[config.mk]
export PLATFORM = asap7
export DESIGN_NAME = inst_fetch
export DESIGN_NICKNAME = d
export VERILOG_FILES = /design/src/rtl/inst_fetch.sv
export SDC_FILE = /design/constraint.sdc
export NUM_CORES = 1
export LEC_CHECK = 0
export ABC_AREA = 1
export BUFFER_PORTS_ARGS = -buffer_cell BUFx4_ASAP7_75t_R
export CORE_MARGIN = 2.5
export CORE_UTILIZATION = 53
export CORNER = TC
export DETAILED_ROUTE_END_ITERATION = 8
export HOLD_SLACK_MARGIN = 2.0
export PLACE_DENSITY = 0.8
export SYNTH_ARGS = -nofsm -noshare
export SYNTH_HDL_FRONTEND = slang
export SYNTH_SLANG_ARGS = --single-unit
export TNS_END_PERCENT = 100
[constraint.sdc]
# times in ps, capacitances in fF
create_clock -name iClk -period 281 [get_ports iClk]
set_clock_uncertainty 15 [all_clocks]
set_input_delay 42.15 -clock iClk [delete_from_list [all_inputs] [get_ports iClk]]
set_output_delay 42.15 -clock iClk [all_outputs]
set_load 5 [all_outputs]
[src/rtl/inst_fetch.sv]
// Instruction fetch unit: credit-limited in-order fetch toward memory, PC-tagged output FIFO to the decoder.
// Redirects flush buffered words and drop responses still owed by memory for the old stream.
module inst_fetch #(
  parameter logic [31:0] cResetPc   = 32'h0000_0000,
  parameter int          cFifoDepth = 2
) (
  input  logic        iClk,
  input  logic        iRst,
  input  logic        iRedirect,
  input  logic [31:0] iRedirectPc,
  output logic        oMemReqValid,
  input  logic        iMemReqReady,
  output logic [31:0] oMemReqAddr,
  input  logic        iMemRspValid,
  input  logic [31:0] iMemRspData,
  input  logic        iMemRspErr,
  output logic        oInstValid,
  input  logic        iInstReady,
  output logic [31:0] oInst,
  output logic [31:0] oInstPc,
  output logic        oInstErr
);

  localparam int cCntW = $clog2(cFifoDepth) + 1;
  localparam int cPtrW = $clog2(cFifoDepth);
  localparam logic [cCntW:0] cDepthW = (cCntW + 1)'(cFifoDepth);
  localparam logic [31:0] cNop = 32'h0000_0013;

  typedef enum logic {RUN, HALT} tState;

  tState            r_state;
  logic [cCntW-1:0] r_outstanding;
  logic [cCntW-1:0] r_fifoCount;
  logic [cCntW-1:0] r_dropCnt;
  logic [cPtrW-1:0] r_rdPtr;
  logic [cPtrW-1:0] r_wrPtr;
  logic [31:0]      r_rspPc;
  logic             r_reqValid;
  logic [31:0]      r_reqAddr;
  logic [31:0]      r_fifoData [cFifoDepth];
  logic [31:0]      r_fifoPc   [cFifoDepth];
  logic             r_fifoErr  [cFifoDepth];

  tState            w_nextState;
  logic             w_reqAccept;
  logic             w_push;
  logic             w_pop;
  logic [cCntW-1:0] w_nextOutstanding;
  logic [cCntW-1:0] w_nextCount;
  logic [cCntW-1:0] w_nextDrop;
  logic [cCntW:0]   w_creditSum;
  logic             w_nextReqValid;
  logic [31:0]      w_redirectPc;

  assign w_redirectPc = iRedirectPc & 32'hFFFF_FFFC;
  assign w_reqAccept  = r_reqValid && iMemReqReady;
  assign w_pop        = oInstValid && iInstReady;
  // A response arriving in the redirect cycle belongs to the old stream, so it is never pushed.
  assign w_push       = iMemRspValid && !iRedirect && (r_dropCnt == '0) && (r_state == RUN);

  assign w_nextOutstanding = r_outstanding + cCntW'(w_reqAccept) - cCntW'(iMemRspValid);
  assign w_nextCount = iRedirect ? '0 : (r_fifoCount + cCntW'(w_push) - cCntW'(w_pop));
  assign w_nextDrop = iRedirect ? w_nextOutstanding :
                      ((iMemRspValid && (r_dropCnt != '0)) ? (r_dropCnt - cCntW'(1)) : r_dropCnt);
  assign w_creditSum = {1'b0, w_nextOutstanding} + {1'b0, w_nextCount};
  assign w_nextReqValid = (w_nextState == RUN) && (w_creditSum < cDepthW);

  always_ff @(posedge iClk or posedge iRst) begin
    if (iRst) begin
      r_state <= RUN;
    end else begin
      r_state <= w_nextState;
    end
  end

  always_comb begin
    w_nextState = r_state;
    if (iRedirect) begin
      w_nextState = RUN;
    end else if (w_push && iMemRspErr) begin
      w_nextState = HALT;
    end
  end

  always_ff @(posedge iClk or posedge iRst) begin
    if (iRst) begin
      r_outstanding <= '0;
      r_fifoCount   <= '0;
      r_dropCnt     <= '0;
      r_rdPtr       <= '0;
      r_wrPtr       <= '0;
      r_rspPc       <= cResetPc;
      r_reqValid    <= 1'b0;
      r_reqAddr     <= cResetPc;
    end else begin
      r_outstanding <= w_nextOutstanding;
      r_fifoCount   <= w_nextCount;
      r_dropCnt     <= w_nextDrop;
      r_reqValid    <= w_nextReqValid;
      if (iRedirect) begin
        r_rdPtr   <= '0;
        r_wrPtr   <= '0;
        r_rspPc   <= w_redirectPc;
        r_reqAddr <= w_redirectPc;
      end else begin
        if (w_pop) begin
          r_rdPtr <= r_rdPtr + cPtrW'(1);
        end
        if (w_push) begin
          r_wrPtr <= r_wrPtr + cPtrW'(1);
          r_rspPc <= r_rspPc + 32'd4;
        end
        if (w_reqAccept) begin
          r_reqAddr <= r_reqAddr + 32'd4;
        end
      end
    end
  end

  always_ff @(posedge iClk) begin
    if (w_push) begin
      r_fifoData[r_wrPtr] <= iMemRspData;
      r_fifoPc[r_wrPtr]   <= r_rspPc;
      r_fifoErr[r_wrPtr]  <= iMemRspErr;
    end
  end

  assign oMemReqValid = r_reqValid;
  assign oMemReqAddr  = r_reqAddr;
  assign oInstValid   = (r_fifoCount != '0);
  assign oInst        = oInstValid ? r_fifoData[r_rdPtr] : cNop;
  assign oInstPc      = oInstValid ? r_fifoPc[r_rdPtr] : 32'h0000_0000;
  assign oInstErr     = oInstValid ? r_fifoErr[r_rdPtr] : 1'b0;

endmodule

**Yosys cells after proc, flatten, opt, wreduce, memory -nomap -nowiden**

Memory sizes are Yosys's and may differ from the RTL's.
Cells that the tools add are included.

- Output and inout bits: 99
- Input port bits: 71
- Memory bits (read-only): 0
- Bits in latches: 0
- Memories kept: 3
- Bits in registers: 74
- RAM bits: 130

Memory list:

| memory | depth | width | rd ports | clocked after memory_dff | write ports | line | RTL |
|---|---|---|---|---|---|---|---|
| r_fifoData | 2 | 32 | 1 | 0 | 1 | 40 | `logic [31:0] r_fifoData [cFifoDepth];` |
| r_fifoPc | 2 | 32 | 1 | 0 | 1 | 41 | `logic [31:0] r_fifoPc [cFifoDepth];` |
| r_fifoErr | 2 | 1 | 1 | 0 | 1 | 42 | `logic r_fifoErr [cFifoDepth];` |

- Equality and inequality tests: 0
- Multiply operators: 0
- Shift-type cells: 0
- Divide/modulo/power cells: 0
- Reduce and logical (&&, ||, !) cells: 16
- Muxes and demuxes: 18
- Add/subtract/negate cells: 10
- Bitwise logic cells: 2
- Order comparisons: 1

Operators by type and width:

| cell | number |
|---|---|
| 32-bit 2-to-1 mux | 6 |
| 32-bit by 3-bit adder with 32-bit output, second input constant | 2 |
| 2-bit nonzero test | 6 |
| 1-bit 2-to-1 mux | 9 |
| 1-bit logical AND | 8 |
| 2-bit 2-to-1 mux | 3 |
| 2-bit by 1-bit adder with 2-bit output | 2 |
| 2-bit by 1-bit subtractor with 2-bit output | 2 |
| 2-bit by 2-bit adder with 3-bit output | 1 |
| 3-bit by 2-bit less-than comparator with 1-bit output, second input constant | 1 |
| 1-bit adder, second input constant | 2 |
| 2-bit logical NOT | 1 |
| 1-bit NOT | 2 |
| 2-bit by 1-bit subtractor with 2-bit output, second input constant | 1 |
| 1-bit logical NOT | 1 |

**Longest topological paths before layout**

Gate-level depths: netlist (run 1).

- Word-level depth: 10
- Mapped depth: 9

**Least setup slack after synthesis (run 1)**

No wires, ideal clock.

- Path kind: register to register
- Start point: register r_rspPc[2]
- End point: register r_rspPc[23]
- Cell stages (with the launch flop): 8
- Data arrival time: 248.1 ps
- Path buffers: 0
- Required time: 239.2 ps
- Period minus slack after synthesis: 289.9 ps
- Path slack: -8.9 ps
- Setup time: 26.8 ps
- Cell sequence: DFFASRHQNx1 NOR2x2 NAND2x2 NOR2x2 NAND3x2 NOR2x1 XOR2x2 OAI21x1

- Word-level cells in the longest chain between the ends: 3

Ends and longest elaborated chain:

| element | line | RTL |
|---|---|---|
| start, declared | 37 | `logic [31:0] r_rspPc;` |
| start signal, assigned | 92 | `r_rspPc <= cResetPc;` |
| start signal, assigned | 103 | `r_rspPc <= w_redirectPc;` |
| start signal, assigned | 111 | `r_rspPc <= r_rspPc + 32'd4;` |
| 32-bit by 3-bit adder with 32-bit output | 111 |  |
| 32-bit 2-to-1 mux | 109 | `if (w_push) begin` |
| 32-bit 2-to-1 mux | 100 | `if (iRedirect) begin` |

No other way between the ends. The select of a mux whose other input is x is not followed.
A chain may end at the register's enable or synchronous reset.

**Worst setup path after layout (run 1)**

- Start point: register r_rdPtr
- End point: output port oInst[24]

- Word-level cells in the longest chain between the ends: 2

Ends and longest elaborated chain:

| element | line | RTL |
|---|---|---|
| start, declared | 35 | `logic [cPtrW-1:0] r_rdPtr;` |
| start signal, assigned | 107 | `r_rdPtr <= r_rdPtr + cPtrW'(1);` |
| memory 2 x 32 bit | - |  |
| 32-bit 2-to-1 mux | 131 | `assign oInst = oInstValid ? r_fifoData[r_rdPtr] : cNop;` |
| end, declared | 19 | `output logic [31:0] oInst,` |

No other way between the ends.

==> flow_summary.ini, run 1 <==
[critical_path]
worst-path-buf-inv = 4
cp_slowest_cell = DFFASRHQNx1
critPathArrivalTime_ps = 300
worstReg2RegStart = r_dropCnt[0]$_DFFE_PP0P_
crit_path_end_kind = output port
rrSetupSlack_ps = -17
worstPathCellList = BUFx6f, BUFx12f, BUFx12f, AO22x2, AOI21x1, BUFx6f
critPathMaxStageDelay_ps = 63
r2r-end = r_fifoPc[1][31]$_DFFE_PP_
cp_max_fo = 6
cp.required_ps = 224
path_delay_family = buffers and inverters
startpoint_type = flop
crit_type = reg -> out
r2r_cells = 9

[routing]
wl_m2_mm = 1.51
drt_iter0_drc = 246
ant_nets = 0
drc = 0
wl_m4_um = 649
route.m3.wl_mm = 2.37
via_count = 13200
wl_per_cell_um = 2.57
firstDrtPassIters = 4
routed_wirelength_mm = 4.69
vias_per_cell = 7.23

[synth]
postSynthCellCount = 1181
yosysSeqAreaShare_pct = 40.9
synth_area_per_cell_sq_um = 0.131
ys_seq_elements = 196
ys_warn_count = 1
netlist_area_sq_um = 155
synth.distinct_cells = 31

[sta]
tns_ps = -5072
hold_ws_ps = 5.46
timing.final.crit_share_pct = 127
min_period_ps = 358
relSlewSlack_pct = 51.0
setup_viol = 174
tightestPinTransition_ps = 157
rsz0062_at_grt = true
drv_slew = 0
fmaxAchievable_ghz = 2.80
worst_slack_ps = -76.5
hold_viol = 0

[pwr]
finalPower_uw = 5020
peakVddDrop_v = 0.0109
power_density_mw_per_mm2 = 22700
power.leakage_uw = 0.216

[final_layout]
syn_to_final_growth_pct = 43.2
fin_util_pct = 77.8
drive_above_1_share_pct = 48.1
seqCellArea_sq_um = 63.3
multi_input_area_sq_um = 82.9
fillCellCount = 1069
nets = 1760
fin_cells = 1826
diodes = 0

[place]
hpwl_mm = 2.68
io_buffers = 163
placedCellCount = 1543
gp_congestion = 0.541

[die]
coreArea_sq_um = 285
dieArea_sq_um = 488
initial_core_util_pct = 54.3
rows = 62
die_w_um = 22.1
die_h_um = 22.1
ios = 170

[global_route]
grt-ovfl-total = 0
first_global_vias = 11200
grt_first_pass_wirelength_mm = 6.15
grt_max_degree = 71
grtUsageTotal_pct = 9.89

[clocking]
cts_tree = built
cts_root_buffer = BUFx4
cts.reportedPaths.clkPinSlew_ps = 20
clock-sinks = 196
clockBufferDepth = 2
htreeDepth = 4
clkLatencyLatePin_ps = 88
cts_buffers = 17

[status]
violations = setup timing
status = finished, violations left

[flow_run]
cap_violations = 0

[worst_hold_path]
hold_path.class = in -> async
## report_power, final
part | switching [uW] | internal (uW) | total (uW)
clock network | 358 | 326 | 684
logic | 1330 | 1410 | 2740
registers | 254 | 1340 | 1590
total | 1940 | 3080 | 5020
## worst max-delay path by stage
stage                            from                 endpoint  depth (start not counted)
6_report          r_rdPtr$_DFFE_PP0P_                oInst[24]                          6
5_1_grt           r_rdPtr$_DFFE_PP0P_                oInst[24]                          6
4_1_cts           r_rdPtr$_DFFE_PP0P_                 oInst[1]                          6
3_5_place_dp             iMemRspValid  r_rspPc[13]$_DFFE_PP0P_                          9
3_3_place_gp             iMemRspValid  r_rspPc[13]$_DFFE_PP0P_                          9
2_1_floorplan  r_rspPc[2]$_DFFE_PP0P_  r_rspPc[23]$_DFFE_PP0P_                          7
## repair_timing
item	4_1_cts	5_1_grt
endpoints found under the setup margin	99	178
gates resized for setup	209	136
endpoints found under the hold margin	197	16
cloned	15	21
setup buffers	40	35
pin swaps	34	30
hold buffers	133	13
## layout by cell type (no fill, tap or decap), types with 44 or more instances in the layout
master and instances:
DFFHQNx1 126, AO21x1 123, TIEHIx1 70, OAI21x1 61
NAND2x1 98, DFFASRHQNx1 70, OA21x2 69, BUFx4 93
INVx1 117, BUFx6f 105, BUFx2 146, NOR2x1 120
AND2x2 44, BUFx3 102
## logic make-up after synthesis
group	count (synthesis)	synth area share [%]
other	2	0.0566
flip-flops	196	40.9
buffers and inverters	207	7.68
AND/OR/NAND/NOR	371	22.7
AO/OA/AOI/OAI	377	25.8
XOR/XNOR	28	2.90
## synth_stat cells
| cell | n | area (sq um) |
|---|---|---|
| NOR3x1 | 12 | 1.92 |
| INVx2 | 8 | 0.467 |
| DFFHQNx1 | 126 | 36.7 |
| AOI21x1 | 34 | 3.97 |
| DFFASRHQNx1 | 70 | 26.5 |
| NAND2x1 | 112 | 9.80 |
| OR4x1 | 4 | 0.408 |
| BUFx6f | 2 | 0.292 |
| AO22x1 | 29 | 3.81 |
| NOR2x2 | 7 | 1.02 |
| OAI21x1 | 61 | 7.12 |
| BUFx2 | 48 | 3.50 |
| NAND3x1 | 7 | 1.12 |
| OA21x2 | 69 | 7.04 |
| BUFx3 | 17 | 1.49 |
| AO221x1 | 13 | 1.90 |
| AND5x1 | 1 | 0.117 |
| NAND2x2 | 5 | 0.729 |
| INVx1 | 127 | 5.55 |
| XOR2x2 | 28 | 4.49 |
| BUFx4f | 5 | 0.583 |
| NAND3x2 | 2 | 0.583 |
| AND3x1 | 20 | 1.75 |
| OA211x2 | 28 | 3.27 |
| TIELOx1 | 1 | 0.0437 |
| AO21x2 | 20 | 2.04 |
| OR3x1 | 7 | 0.612 |
| AND2x2 | 44 | 3.85 |
| AO21x1 | 123 | 10.8 |
| TIEHIx1 | 1 | 0.0437 |
| NOR2x1 | 150 | 13.1 |
## flip-flops by register name (all words and copies together), names as in the netlist
register       cells
r_wrPtr            1
r_fifoErr          2
oMemReqValid       1
r_state            1
r_fifoPc          60
r_fifoCount        2
r_rspPc           30
r_rdPtr            1
r_dropCnt          2
r_fifoData        64
oMemReqAddr       30
r_outstanding      2
## per-layer routing
layer  vias to the layer above  track usage, %  part of all wire (%)
M5                           2            2.30                   3.5
M7                           -               0                     0
M3                        1083            20.2                    51
M1                        4803               -                     -
M4                         149            3.67                    14
M6                           0               0                     0
M2                        7166            21.9                    32
## layout make-up
type	instances	share of cell area [%]
multi-input cells	777	37.5
flip-flops and latches	196	28.6
repair buffers	487	24.8
inverters	135	2.88
clock buffers	19	1.77
well taps	124	1.63
tie cells	74	1.46
clock inverters	13	1.41
repair inverters	1	0.0329
## stage by stage
| step | setup slack [ps] | area, sq um |
|---|---|---|
| 6_report | -76.5 | 221 |
| 5_1_grt | -85.3 | 221 |
| 4_1_cts | -70.3 | 209 |
| 3_5_place_dp | -11.2 | 181 |
| 3_3_place_gp | -6.96 | 181 |
| 2_1_floorplan | -5.74 | 158 |
## worst reg2reg max path, delay by kind of cell, from the launching register on
kind,cells,stage delay (ps)
DFF,1,62
AOI/OAI and AO/OA,1,26
buffers and inverters,3,77
and+or+nand+nor,5,111
Power figures use the tool's default switching activity.
==> run 2, diff against run 1 <==
Settings changed: ABC_AREA 1 to 0, CORE_UTILIZATION 53 to 52, PLACE_DENSITY 0.8 to 0.79.
==> run 2 against run 1 <==
- the run still ends with setup timing unresolved
- hold slack improved by 1.2 ps
- clock power is 3.8% lower
- register-to-register slack got worse by 26 ps
- clock-buffer cell count up 1
- sequential cell count is the same
- first-iteration DRC count up 30%
- critical path depth unchanged
- non-clock buffer count is 58 higher
- setup slack got worse by 5.7 ps
- routed wire length rose by 6.9%
==> flow_summary.ini, run 2 <==
[status]
status = finished, violations left
violations = setup timing

[global_route]
gr-usage-m3_pct = 20.4
grt-ovfl-total = 0
use_m2_pct = 21.8
m4_usage_pct = 3.62
grtUsageTotal_pct = 10.0
grt_first_pass_wirelength_mm = 6.14
grt_max_degree = 46
busiest_layer = M2
first_global_vias = 11400

[pwr]
peakVddDrop_v = 0.0134
power_density_mw_per_mm2 = 16600
finalPower_uw = 3650
power.leakage_uw = 0.236

[sta]
worst_slack_ps = -82.3
tightestPinTransition_ps = 132
drv_slew = 0
fmaxAchievable_ghz = 2.75
hold_viol = 0
rsz0062_at_grt = true
min_period_ps = 363
hold_ws_ps = 6.63
relSlewSlack_pct = 58.9
setup_viol = 227
timing.final.crit_share_pct = 129

[clocking]
clock-sinks = 196
clkLatencyLatePin_ps = 89
htreeDepth = 4
cts_root_buffer = BUFx4
cts_tree = built
cts.reportedPaths.clkPinSlew_ps = 21
cts_buffers = 17
clockBufferDepth = 2

[place]
io_buffers = 163
hpwl_mm = 2.62
placedCellCount = 1505
dpl_cell_area_sq_um = 175
gp_congestion = 0.547

[synth]
ys_seq_elements = 196
ys.flop_type = DFFHQNx1
ys_warn_count = 1
synth_area_per_cell_sq_um = 0.131
synth_most_common_cell = INVx1
ys_top_cells_by_area = DFFHQNx1 25%, DFFASRHQNx1 18%, AO21x1 7.5%, NAND2x1 6.6%, OA211x2 5.1%
synth_xor_area_share_pct = 2.76
ys_top_cells_by_count = 134 x INVx1, 126 x DFFHQNx1, 125 x AO21x1
synth_comb_area_leader = simple AND/OR/NAND/NOR gates
postSynthCellCount = 1114
synthDominantCellAreaShare_pct = 25.3
synth_compound_area_share_pct = 22.2
synth.distinct_cells = 32
netlist_area_sq_um = 145
synthAdderAreaFrac_pct = 0
synth_largest_area_cell = DFFHQNx1
async_flop_share_pct = 35.7
yosysSeqAreaShare_pct = 43.5
synth-simple-area-share_pct = 23.2

[final_layout]
reg_top3 = r_fifoData: 64 flops, r_fifoPc: 60 flops
fin_area_sq_um = 220
fin_cells = 1808
fin_util_pct = 80.2
drive_above_1_share_pct = 53.1
nets = 1744
final_common_cell = BUFx2
max_flop_register = r_fifoData
syn_to_final_growth_pct = 51.2
final_cell_mix = 169 x BUFx2, 126 x DFFHQNx1, 125 x AO21x1
diodes = 0
largest_reg_flops = 64

[critical_path]
cp.required_ps = 224
startpoint_type = flop
r2r_cells = 6
crit_path_end_kind = output port
worstSetupStartpoint = r_rdPtr$_DFFE_PP0P_
critPathArrivalTime_ps = 306
cp_max_fo = 5
crit_type = reg -> out
rrSetupSlack_ps = -43
worstReg2RegStart = oMemReqAddr[4]$_DFFE_PP0P_
r2r-end = oMemReqAddr[17]$_DFFE_PP0P_

[routing]
ant_nets = 0
via_count = 13800
vias_per_cell = 7.62
routed_wirelength_mm = 5.01
wl_per_cell_um = 2.77
firstDrtPassIters = 6
drc = 0
drt_iter0_drc = 319

[worst_hold_path]
min_to = r_fifoData[1][4]$_DFFE_PP_
hold_path.class = in -> reg
hold_depth = 4
hold_start = iMemRspData[4]

[die]
ios = 170
rows = 61
coreArea_sq_um = 274
die_w_um = 21.7
initial_core_util_pct = 53.1
die_h_um = 21.7
dieArea_sq_um = 472

[flow_run]
cap_violations = 0
## run 2: changes by cell type after synthesis, sizes merged, moves of 11 or more
| cell | previous run | this run |
|---|---|---|
| BUF | 72 | 83 |
| XNOR2 | 0 | 24 |
| AND2 | 44 | 63 |
| NOR2 | 157 | 50 |
| OAI21 | 61 | 15 |
| AO22 | 29 | 3 |
| XOR2 | 28 | 1 |
| OA211 | 28 | 63 |
| AOI21 | 34 | 11 |
| OR4 | 4 | 18 |
| AO21 | 143 | 125 |
| OR3 | 7 | 74 |
## run 2: metrics by stage
stage | TNS [ps] | setup WS (ps)
final | -7467 | -82.3
after global routing | -8377 | -90.6
after CTS | -5348 | -77.5
after detailed placement | -1175 | -48.2
after global placement | -802 | -45.4
after floorplan | -942 | -63.0
## run 2: cells by family (layout without fill, tap and decap cells)
family / count (synthesis) / after routing
flops: 196 / 196
compound gates: 303 / 303
other cells: 2 / 74
simple gates: 371 / 377
buf+inv: 217 / 711
xor+xnor: 25 / 25
## run 2: power by group
part / switching, uW / internal, uW / total [uW]
logic: 663 / 804 / 1470
clock network: 347 / 311 / 658
registers: 237 / 1290 / 1530
## run 2: layout make-up
cell class / instances / area [sq um]
repair buffers: 545 / 60.6
flip-flops and latches: 196 / 63.3
fillers: 907 / 54.1
tie cells: 74 / 3.24
multi-input cells: 705 / 76.9
inverters: 134 / 6.09
well taps: 122 / 3.56
clock inverters: 12 / 2.32
clock buffers: 20 / 3.85
## run 2: worst max-delay path, stage by stage (launching register included)
cell and delay [ps]:
DFFASRHQNx1 67, BUFx6f 29, BUFx12f 22, BUFx12f 20, NAND2x1 11, OA211x2 43, BUFx6f 22
## run 2: layer usage
layer | part of all wire (%) | vias to the layer above | wire [um]
M7 | 0 | - | 0
M2 | 30 | 7326 | 1490
M5 | 4.5 | 2 | 227
M3 | 50 | 1435 | 2530
M1 | - | 4786 | -
M4 | 15 | 220 | 769
M6 | 0 | 0 | 0
## run 2: worst max-delay path by stage
stage	to	slack, ps	cells after the start
after CTS	oInstPc[30]	-78	5
after global placement	oMemReqAddr[17]$_DFFE_PP0P_	-45	6
after global routing	oInstPc[8]	-91	6
after floorplan	oMemReqAddr[21]$_DFFE_PP0P_	-63	7
final	oInstPc[8]	-82	6
after detailed placement	oMemReqAddr[17]$_DFFE_PP0P_	-48	6
## run 2: timing repair
item,CTS,global route
endpoints found under the hold margin,151,27
resized for setup,111,319
endpoints found under the setup margin,217,257
pin swaps,35,97
cloned,16,30
hold buffers,150,18
setup buffers,31,37
==> run 3, diff against run 2 <==
Settings changed: REMOVE_ABC_BUFFERS from default to 1.
==> run 3 against run 2 <==
- the flow still finishes with violations (setup timing)
- die area is the same
- via count down 7.6%
- non-clock buffer count down 27
- register-to-register slack got worse by 3 ps
- critical path depth is 1 lower
- cell area is 5.1% lower
- global-route usage increased by 0.24 points
- largest power group unchanged
- clock power barely moved
- utilization down 4.1 points
- power is 5.0% lower
- sequential cell count did not move
- routed wire length down 13%
==> flow_summary.ini, run 3 (same netlist as run 2, synthesis figures left out) <==
[status]
status = finished, violations left
violations = setup timing

[routing]
wl_per_cell_um = 2.47
drt_iter0_drc = 251
route.m3.wl_mm = 2.18
via_count = 12700
ant_nets = 0
wl_m2_mm = 1.40
vias_per_cell = 7.17
firstDrtPassIters = 4
drc = 0
wl_m4_um = 699
routed_wirelength_mm = 4.38

[critical_path]
startpoint_type = flop
critPathArrivalTime_ps = 292
worstPathCellList = BUFx6f, BUFx4f, NAND2x1, OA211x2, BUFx4
cp_slowest_cell = DFFASRHQNx1
worstSetupStartpoint = r_rdPtr$_DFFE_PP0P_
crit_path_end_kind = output port
crit_type = reg -> out
cp_max_fo = 8
cp.required_ps = 224
critPathMaxStageDelay_ps = 64
worstReg2RegStart = oMemReqAddr[4]$_DFFE_PP0P_

[sta]
drv_slew = 0
min_period_ps = 349
hold_viol = 0
tightestPinTransition_ps = 136
rsz0062_at_grt = true
relSlewSlack_pct = 57.4
timing.final.crit_share_pct = 124
fmaxAchievable_ghz = 2.86
worst_slack_ps = -68.0
hold_ws_ps = 3.61
setup_viol = 183
tns_ps = -5172

[worst_hold_path]
hold_path.class = in -> reg
hold_start = iRedirectPc[4]

[die]
rows = 61
ios = 170
dieArea_sq_um = 472
die_w_um = 21.7
initial_core_util_pct = 53.1
die_h_um = 21.7
coreArea_sq_um = 274

[pwr]
finalPower_uw = 3470
power.leakage_uw = 0.212
peakVddDrop_v = 0.0128
power_density_mw_per_mm2 = 16600

[final_layout]
diodes = 0
syn_to_final_growth_pct = 43.4
final_cell_mix = 168 x BUFx2, 126 x DFFHQNx1, 125 x AO21x1
reg_top3 = r_fifoData: 64 flops, r_fifoPc: 60 flops
final_common_cell = BUFx2
drive_above_1_share_pct = 50.5
nets = 1711
largest_reg_flops = 64
max_flop_register = r_fifoData
seqCellArea_sq_um = 63.3
fillCellCount = 1183
multi_input_area_sq_um = 72.7
fin_area_sq_um = 208
fin_util_pct = 76.1

[global_route]
grt_first_pass_wirelength_mm = 6.25
first_global_vias = 11400
grt-ovfl-total = 0
grt_max_degree = 49
grtUsageTotal_pct = 10.2

[clocking]
clock-sinks = 196
cts_root_buffer = BUFx4
cts.reportedPaths.clkPinSlew_ps = 19
cts_buffers = 17
clkLatencyLatePin_ps = 89
clockBufferDepth = 2
htreeDepth = 4
cts_tree = built

[place]
io_buffers = 163
hpwl_mm = 2.70
dpl_cell_area_sq_um = 175
gp_congestion = 0.575

[flow_run]
cap_violations = 0
-- run 3: changes by cell type in the layout (fill, tap and decap cells not counted), moves of 11 or more --
| cell | previous run | this run |
|---|---|---|
| AND2x2 | 38 | 60 |
| AND2x4 | 27 | 2 |
| BUFx12f | 38 | 18 |
| BUFx4 | 86 | 97 |
| BUFx6f | 118 | 98 |
| NOR2x1 | 21 | 45 |
| NOR2x2 | 30 | 5 |
-- run 3: repair_timing --
item | in CTS | in global routing
setup endpoints to repair | 184 | 213
cloned | 11 | 10
hold endpoints to repair | 150 | 14
resized for setup | 155 | 125
hold buffers | 154 | 12
pin swaps | 44 | 21
setup buffers | 22 | 24
-- run 3: worst paths after layout --
| kind | endpoint | slack, ps | cells after the start |
|---|---|---|---|
| worst min register to register | r_fifoPc[0][3]$_DFFE_PP_ | 39 | 1 |
| worst max-delay path | oInst[19] | -68 | 5 |
| worst min-delay path | r_rspPc[4]$_DFFE_PP0P_ | 4 | 4 |
| worst max register to register | oMemReqAddr[17]$_DFFE_PP0P_ | -47 | 6 |
| min in group asynchronous | r_rspPc[20]$_DFFE_PP0P_ | 21 | 6 |
| max in group asynchronous | oMemReqAddr[19]$_DFFE_PP0P_ | 144 | 7 |
-- run 3: per-stage QoR --
stage / worst slack (ps) / cells
after floorplan: -344 / 1103
after global placement: -48.4 / 1513
after detailed placement: -50.6 / 1513
after CTS: -71.0 / 1732
after global routing: -77.8 / 1775
final: -68.0 / 1775
-- run 3: area by class of cell --
| type | instances | share of cell area [%] |
|---|---|---|
| sequential | 196 | 30.3 |
| inverter | 134 | 2.94 |
| clock inverter | 10 | 0.720 |
| timing repair buffer | 518 | 25.9 |
| tap | 122 | 1.71 |
| multi-input combinational | 699 | 34.9 |
| clock buffer | 22 | 2.01 |
| tie | 74 | 1.55 |
-- run 3: layer usage --
metal  share of wire, %  vias to the layer above  global-route usage [%]
M1                    -                     4712                       -
M2                   32                     6789                    22.3
M3                   50                     1108                    21.1
M4                   16                      112                    4.40
M5                  2.1                        0                    1.92
M6                    0                        0                       0
M7                    0                        -                       0
-- run 3: power by group --
part	switching [uW]	total (uW)	internal (uW)
logic	603	1320	717
clock network	327	655	328
registers	203	1490	1290
total	1130	3470	2340
-- run 3: worst max-delay path, delay by kind of cell (launching register included) --
family | cells | cell delay [ps]
AO/OA/AOI/OAI | 1 | 39
flip-flops | 1 | 64
AND/OR/NAND/NOR | 1 | 11
buffers and inverters | 3 | 89
